--- config.mk ---
export PLATFORM = asap7
export DESIGN_NAME = multicycle_control_flat
export DESIGN_NICKNAME = d
export VERILOG_FILES = /design/src/rtl/multicycle_control_if.sv /design/src/rtl/multicycle_control.sv /design/src/flat_wrapper.sv
export SDC_FILE = /design/constraint.sdc
export NUM_CORES = 1
export LEC_CHECK = 0
export BUFFER_PORTS_ARGS = -buffer_cell BUFx4_ASAP7_75t_R
export CORE_UTILIZATION = 50
export CORNER = WC
export DETAILED_ROUTE_END_ITERATION = 7
export PLACE_DENSITY = 0.74
export SKIP_LAST_GASP = 1
export SLEW_MARGIN = 15
export SYNTH_ARGS = -nofsm -noshare
export SYNTH_HDL_FRONTEND = slang
export SYNTH_SLANG_ARGS = --single-unit
--- constraint.sdc ---
# times in ps, capacitances in fF
create_clock -name clk -period 500 [get_ports clk]
set_clock_uncertainty 20 [all_clocks]
set_input_delay 100 -clock clk [delete_from_list [all_inputs] [get_ports clk]]
set_output_delay 100 -clock clk [all_outputs]
set_load 5 [all_outputs]
--- src/rtl/multicycle_control_if.sv ---
// Control bundle between the multicycle MIPS main FSM and its datapath.
// master = control FSM, slave = datapath.
interface multicycle_control_if;
  logic [5:0] opcode;
  logic       zero;
  logic       mem_ready;
  logic [2:0] alu_op;
  logic       alu_src_a;
  logic [1:0] alu_src_b;
  logic [1:0] pc_source;
  logic       pc_write;
  logic       ir_write;
  logic       iord;
  logic       mem_read;
  logic       mem_write;
  logic       reg_write;
  logic [1:0] reg_dst;
  logic [1:0] mem_to_reg;
  logic       instr_retired;
  logic [1:0] err_code;

  modport master (
    input  opcode, zero, mem_ready,
    output alu_op, alu_src_a, alu_src_b, pc_source, pc_write, ir_write, iord,
           mem_read, mem_write, reg_write, reg_dst, mem_to_reg, instr_retired, err_code
  );

  modport slave (
    output opcode, zero, mem_ready,
    input  alu_op, alu_src_a, alu_src_b, pc_source, pc_write, ir_write, iord,
           mem_read, mem_write, reg_write, reg_dst, mem_to_reg, instr_retired, err_code
  );
endinterface

--- src/rtl/multicycle_control.sv ---
// Main control FSM of the multicycle MIPS datapath: fetch/decode/execute/memory/write-back
// sequencing with memory-ready waits and a sticky error trap (illegal opcode, memory timeout).
module multicycle_control #(
  parameter int TIMEOUT = 16
) (
  input logic                 clk,
  input logic                 reset,
  multicycle_control_if.master bus
);
  localparam int CW = (TIMEOUT > 0) ? $clog2(TIMEOUT + 1) : 1;
  localparam logic [CW-1:0] WAIT_LAST = CW'((TIMEOUT > 0) ? TIMEOUT - 1 : 0);

  localparam logic [5:0] OP_R    = 6'h00;
  localparam logic [5:0] OP_J    = 6'h02;
  localparam logic [5:0] OP_JAL  = 6'h03;
  localparam logic [5:0] OP_BEQ  = 6'h04;
  localparam logic [5:0] OP_BNE  = 6'h05;
  localparam logic [5:0] OP_ADDI = 6'h08;
  localparam logic [5:0] OP_ORI  = 6'h0D;
  localparam logic [5:0] OP_LUI  = 6'h0F;
  localparam logic [5:0] OP_LW   = 6'h23;
  localparam logic [5:0] OP_SW   = 6'h2B;

  typedef enum logic [3:0] {
    S_IDLE, S_FETCH, S_DECODE, S_MEM_ADDR, S_MEM_READ, S_MEM_WB, S_MEM_WRITE,
    S_EXEC_R, S_EXEC_I, S_ALU_WB, S_BRANCH, S_JUMP, S_ERROR
  } state_t;

  state_t        state_reg, state_next;
  logic [CW-1:0] wait_cnt_reg, wait_cnt_next;
  logic [1:0]    err_code_reg, err_code_next;
  logic [5:0]    opcode_reg, opcode_next;
  logic [2:0]    exec_alu_op;
  logic          is_wait;
  logic          timeout_hit;

  always_ff @(posedge clk or negedge reset) begin
    if (!reset) begin
      state_reg    <= S_IDLE;
      wait_cnt_reg <= '0;
      err_code_reg <= 2'b00;
      opcode_reg   <= '0;
    end else begin
      state_reg    <= state_next;
      wait_cnt_reg <= wait_cnt_next;
      err_code_reg <= err_code_next;
      opcode_reg   <= opcode_next;
    end
  end

  always_comb begin
    state_next        = state_reg;
    err_code_next     = err_code_reg;
    opcode_next       = opcode_reg;
    wait_cnt_next     = wait_cnt_reg;
    exec_alu_op       = 3'b000;
    bus.alu_op        = 3'b000;
    bus.alu_src_a     = 1'b0;
    bus.alu_src_b     = 2'b00;
    bus.pc_source     = 2'b00;
    bus.pc_write      = 1'b0;
    bus.ir_write      = 1'b0;
    bus.iord          = 1'b0;
    bus.mem_read      = 1'b0;
    bus.mem_write     = 1'b0;
    bus.reg_write     = 1'b0;
    bus.reg_dst       = 2'b00;
    bus.mem_to_reg    = 2'b00;
    bus.instr_retired = 1'b0;
    bus.err_code      = err_code_reg;

    case (opcode_reg)
      OP_R:    exec_alu_op = 3'b111;
      OP_ADDI: exec_alu_op = 3'b100;
      OP_ORI:  exec_alu_op = 3'b101;
      OP_LUI:  exec_alu_op = 3'b110;
      default: exec_alu_op = 3'b000;
    endcase

    is_wait     = (state_reg == S_FETCH) || (state_reg == S_MEM_READ) || (state_reg == S_MEM_WRITE);
    timeout_hit = (TIMEOUT != 0) && is_wait && !bus.mem_ready && (wait_cnt_reg == WAIT_LAST);

    case (state_reg)
      S_IDLE: state_next = S_FETCH;
      S_FETCH: begin
        bus.mem_read  = 1'b1;
        bus.alu_src_b = 2'b01;
        bus.alu_op    = 3'b010;
        bus.ir_write  = bus.mem_ready;
        bus.pc_write  = bus.mem_ready;
        if (bus.mem_ready) state_next = S_DECODE;
      end
      S_DECODE: begin
        // Branch target is computed here speculatively; the opcode is captured for later states.
        bus.alu_src_b = 2'b11;
        bus.alu_op    = 3'b010;
        opcode_next   = bus.opcode;
        case (bus.opcode)
          OP_LW, OP_SW:             state_next = S_MEM_ADDR;
          OP_R:                     state_next = S_EXEC_R;
          OP_ADDI, OP_ORI, OP_LUI:  state_next = S_EXEC_I;
          OP_BEQ, OP_BNE:           state_next = S_BRANCH;
          OP_J, OP_JAL:             state_next = S_JUMP;
          default: begin
            state_next    = S_ERROR;
            err_code_next = 2'b01;
          end
        endcase
      end
      S_MEM_ADDR: begin
        bus.alu_src_a = 1'b1;
        bus.alu_src_b = 2'b10;
        bus.alu_op    = 3'b010;
        state_next    = (opcode_reg == OP_LW) ? S_MEM_READ : S_MEM_WRITE;
      end
      S_MEM_READ: begin
        bus.mem_read = 1'b1;
        bus.iord     = 1'b1;
        if (bus.mem_ready) state_next = S_MEM_WB;
      end
      S_MEM_WB: begin
        bus.reg_write     = 1'b1;
        bus.mem_to_reg    = 2'b01;
        bus.instr_retired = 1'b1;
        state_next        = S_FETCH;
      end
      S_MEM_WRITE: begin
        bus.mem_write     = 1'b1;
        bus.iord          = 1'b1;
        bus.instr_retired = bus.mem_ready;
        if (bus.mem_ready) state_next = S_FETCH;
      end
      S_EXEC_R, S_EXEC_I: begin
        bus.alu_src_a = 1'b1;
        bus.alu_src_b = (state_reg == S_EXEC_R) ? 2'b00 : 2'b10;
        bus.alu_op    = exec_alu_op;
        state_next    = S_ALU_WB;
      end
      S_ALU_WB: begin
        bus.reg_write     = 1'b1;
        bus.reg_dst       = (opcode_reg == OP_R) ? 2'b01 : 2'b00;
        bus.alu_op        = exec_alu_op;
        bus.instr_retired = 1'b1;
        state_next        = S_FETCH;
      end
      S_BRANCH: begin
        bus.alu_src_a     = 1'b1;
        bus.alu_op        = 3'b011;
        bus.pc_source     = 2'b01;
        bus.pc_write      = (opcode_reg == OP_BEQ) ? bus.zero : !bus.zero;
        bus.instr_retired = 1'b1;
        state_next        = S_FETCH;
      end
      S_JUMP: begin
        bus.pc_source     = 2'b10;
        bus.pc_write      = 1'b1;
        bus.instr_retired = 1'b1;
        if (opcode_reg == OP_JAL) begin
          bus.reg_write  = 1'b1;
          bus.reg_dst    = 2'b10;
          bus.mem_to_reg = 2'b10;
        end
        state_next = S_FETCH;
      end
      S_ERROR: state_next = S_ERROR;
      default: state_next = S_ERROR;
    endcase

    // A ready in the last allowed wait cycle still completes the access.
    if (timeout_hit) begin
      state_next    = S_ERROR;
      err_code_next = 2'b10;
    end

    if (state_next != state_reg)
      wait_cnt_next = '0;
    else if (is_wait && !bus.mem_ready && TIMEOUT != 0)
      wait_cnt_next = wait_cnt_reg + CW'(1);
  end
endmodule

--- src/flat_wrapper.sv ---
// flat-port wrapper written by rule: the top's interface ports become plain ports
module multicycle_control_flat 
#(
  parameter int TIMEOUT = 16
)
  (clk, reset, bus_opcode, bus_zero, bus_mem_ready, bus_alu_op, bus_alu_src_a, bus_alu_src_b, bus_pc_source, bus_pc_write, bus_ir_write, bus_iord, bus_mem_read, bus_mem_write, bus_reg_write, bus_reg_dst, bus_mem_to_reg, bus_instr_retired, bus_err_code);
  multicycle_control_if bus_i ();
  input logic clk;
  input logic reset;
  input wire logic [$bits(bus_i.opcode)-1:0] bus_opcode;
  input wire logic [$bits(bus_i.zero)-1:0] bus_zero;
  input wire logic [$bits(bus_i.mem_ready)-1:0] bus_mem_ready;
  output wire logic [$bits(bus_i.alu_op)-1:0] bus_alu_op;
  output wire logic [$bits(bus_i.alu_src_a)-1:0] bus_alu_src_a;
  output wire logic [$bits(bus_i.alu_src_b)-1:0] bus_alu_src_b;
  output wire logic [$bits(bus_i.pc_source)-1:0] bus_pc_source;
  output wire logic [$bits(bus_i.pc_write)-1:0] bus_pc_write;
  output wire logic [$bits(bus_i.ir_write)-1:0] bus_ir_write;
  output wire logic [$bits(bus_i.iord)-1:0] bus_iord;
  output wire logic [$bits(bus_i.mem_read)-1:0] bus_mem_read;
  output wire logic [$bits(bus_i.mem_write)-1:0] bus_mem_write;
  output wire logic [$bits(bus_i.reg_write)-1:0] bus_reg_write;
  output wire logic [$bits(bus_i.reg_dst)-1:0] bus_reg_dst;
  output wire logic [$bits(bus_i.mem_to_reg)-1:0] bus_mem_to_reg;
  output wire logic [$bits(bus_i.instr_retired)-1:0] bus_instr_retired;
  output wire logic [$bits(bus_i.err_code)-1:0] bus_err_code;
  assign bus_i.opcode = bus_opcode;
  assign bus_i.zero = bus_zero;
  assign bus_i.mem_ready = bus_mem_ready;
  assign bus_alu_op = bus_i.alu_op;
  assign bus_alu_src_a = bus_i.alu_src_a;
  assign bus_alu_src_b = bus_i.alu_src_b;
  assign bus_pc_source = bus_i.pc_source;
  assign bus_pc_write = bus_i.pc_write;
  assign bus_ir_write = bus_i.ir_write;
  assign bus_iord = bus_i.iord;
  assign bus_mem_read = bus_i.mem_read;
  assign bus_mem_write = bus_i.mem_write;
  assign bus_reg_write = bus_i.reg_write;
  assign bus_reg_dst = bus_i.reg_dst;
  assign bus_mem_to_reg = bus_i.mem_to_reg;
  assign bus_instr_retired = bus_i.instr_retired;
  assign bus_err_code = bus_i.err_code;
  multicycle_control #(.TIMEOUT(TIMEOUT)) u_core (.clk(clk), .reset(reset), .bus(bus_i));
endmodule
==> impl_metrics.csv <==
group,metric,value,unit
run_status,status,"finished, violations left",
run_status,violations,"setup timing",
power_and_ir_drop,p_seq_share,15.8,%
synth,synth_top_area_cell,"DFFASRHQNx1",
synth,ys_warn_count,1,
layout,largest_reg_flops,6,
synth,netlist_instances,202,
power_and_ir_drop,p_switching,0.1349,mW
timing,layout_setup_ws,-50.26,ps
synth,ys_seq_area_share,26.15,%
grt,grt_pass1_wl,888,microns
floorplanning,pin_count,31,
critical_path,crit_fanout,6,
timing,tightestPinTransition,87.66,ps
critical_path,cp.arrival,430,ps
placement,dp_cells,292,
job,drv_cap,0,
timing,rsz0062_at_grt,"yes",
floorplanning,floorplan.rows,25,
clock_tree,clock-sinks,17,
clock_tree,htree_levels,1,
timing,hold_violations,0,
power_and_ir_drop,power_density,9429,nW/um^2
floorplanning,fp.dieH,9.020,microns
power_and_ir_drop,combinationalPowerShare,77.4,%
routing,drc,0,
placement,gp_congestion,0.5356,
critical_path,r2r_cells,9,
synth,syn-cell-area,24.64,sq um
routing,routed-via-count,2132,
critical_path,r2r_slack,7,ps
grt,grt_overflow,0,
synth,yosys.cell_types.count,38,
critical_path,r2r_end,"u_core.wait_cnt_reg[2]",
critical_path,worstSetupPathType,"flop to primary output",
timing,min_period_over_period,110.1,%
routing,wl_per_cell,1.684,microns
synth,synthArstFlopShare,100.0,%
clock_tree,cts_tree,"built",
clock_tree,hold_buffers,0,
power_and_ir_drop,max-vdd-ir-drop,2617,uV
layout,multi_input_area,15.54,sq um
clock_tree,path_clk_slew,51,ps
layout,antenna_cells,0,
clock_tree,cts-root-buf,"BUFx2",
critical_path,required,380,ps
timing,finalWorstPathRequiredPeriod,550.3,ps
critical_path,crit-reg2reg-launch,"u_core.state_reg[1]",
synth,syn-mean-instance-area,0.1220,sq um
routing,wirelength,549,microns
timing,relSlewSlack,72.61,%
timing,drv_slew,0,
power_and_ir_drop,p_int,0.1807,mW
layout,nets,287,
floorplanning,die-area,81.36,sq um
floorplanning,start_util,52.40,%
clock_tree,clk_latency,67,ps
power_and_ir_drop,leakage,467.6,nW
layout,syn_to_final_growth,36.04,%
timing,setup_viol,9,
critical_path,start_kind,"flop",
layout,layout_common_cells,"29 x BUFx2, 22 x AO21x1, 22 x BUFx6f",
synth,netlist.area_leader.share,26.15,%
layout,seq_area,6.444,sq um
critical_path,crit_path_end,"bus_alu_op[0]",
layout,drive_gt1_share,51.81,%
placement,detailed_place_hpwl,382.9,microns
floorplanning,core,47.02,sq um
critical_path,cp-end-kind,"primary output",
power_and_ir_drop,swShare,42.68,%
timing,fin_setup_tns,-253.9,ps
clock_tree,numCtsBuffers,3,
routing,drtAntennaViolNets,0,
power_and_ir_drop,p_clk_share,6.8,%
routing,vias_per_cell,6.540,
layout,final_common_cell,"BUFx2",
timing,fmax,1817,MHz
power_and_ir_drop,power,0.3161,mW
grt,grt_pass1_vias,1915,
grt,grt_max_degree,18,
clock_tree,max-clock-path-buffers,2,
routing,detail_route.first_pass.iterations,3,
layout,fillers,250,
floorplanning,die_w,9.020,microns
critical_path,crit_start,"u_core.opcode_reg[2]",
hold_path,hold_path.class,"input port to asynchronous set/reset pin",
synth,synth.area.top_cells,"DFFASRHQNx1 26%, AO21x1 8.2%, AND2x2 7.5%",
layout,fin_cells,326,
grt,gr-usage-all-layers,8.508,%
placement,portBuffers,30,
routing,drtIter0Drc,64,
synth,ys.flop_type,"DFFASRHQNx1",
synth,ys_ff_latch,17,
-- power by group through the flow --
stage	clock network (mW)	registers (mW)	logic [mW]
after floorplan	0	0.0502	0.154
after global placement	0	0.0507	0.189
after detailed placement	0	0.0509	0.190
final	0.0215	0.0500	0.245
after CTS	0.0218	0.0498	0.224
after global routing	0.0227	0.0508	0.254
-- through the flow --
step                cell area, sq um  setup WS [ps]  hold slack, ps  utilization (%)
floorplan                      25.35          10.45           51.75                -
global placement               28.93          9.982           83.33            61.52
detailed placement             28.93          10.63           83.27            61.52
CTS                            31.99         -55.18           11.56            68.03
global route                   33.52         -64.25           9.083            71.29
finish                         33.52         -50.26           11.49            71.29
-- kinds of logic after synthesis --
kind of cell / count (synthesis) / synth area share, %
compound gates: 60 / 27.93
xor+xnor: 6 / 3.905
buf+inv: 41 / 12.37
flops: 17 / 26.15
other cells: 1 / 0.1775
simple gates: 77 / 29.47
-- synthesized netlist by cell type (2+ instances only) --
cell         count
AOI221x1         2
NAND2x1         14
BUFx2           10
OA211x2          9
AO22x1           2
NOR2x1           4
INVx1           18
OR3x1            7
XNOR2x2          4
OAI21x1          3
BUFx6f           7
OR4x1            6
OA21x2           9
AND2x2          21
AOI21x1          2
BUFx3            3
AO21x1          23
NOR3x1           3
AO32x1           3
DFFASRHQNx1     17
OR2x2            3
XOR2x2           2
AND4x1           7
AND3x1           9
-- worst max-delay path, cell delays in order, from the launching register on --
cell	delay, ps
DFFASRHQNx1	124
NOR3x1	42
OA211x2	57
AND3x1	28
AO21x1	32
AO32x1	49
BUFx6f	33
-- routing by layer --
metal | wire length (microns) | up-vias | GRT usage, %
M1 | - | 832 | -
M2 | 201 | 1121 | 20.93
M3 | 261 | 170 | 16.65
M4 | 77 | 9 | 2.135
M7 | 0 | - | 0
M5 | 9 | 0 | 1.527
M6 | 0 | 0 | 0
-- final cells by class --
type	count	area share, %
inverter	20	2.958
multi-input combinational	143	46.37
tie	17	2.218
tap	50	4.350
timing repair buffer	75	23.62
clock buffer	4	1.261
sequential	17	19.23
-- what timing repair did --
item                       in CTS  in global routing
resized for setup              38                 25
setup buffers                  21                  9
pin swaps                       7                 19
setup endpoints to repair      13                 21
-- worst min path at each step --
| stage | from | endpoint | cells past startpoint |
|---|---|---|---|
| CTS | reset | u_core.state_reg[0] | 1 |
| finish | reset | u_core.bus.err_code[0] | 1 |
| floorplan | reset | u_core.bus.err_code[0] | 0 |
| detailed placement | u_core.bus.err_code[1] | u_core.bus.err_code[1] | 2 |
| global placement | u_core.bus.err_code[1] | u_core.bus.err_code[1] | 2 |
| global route | reset | u_core.bus.err_code[0] | 1 |
No activity file was read; power rests on OpenSTA's default activity.
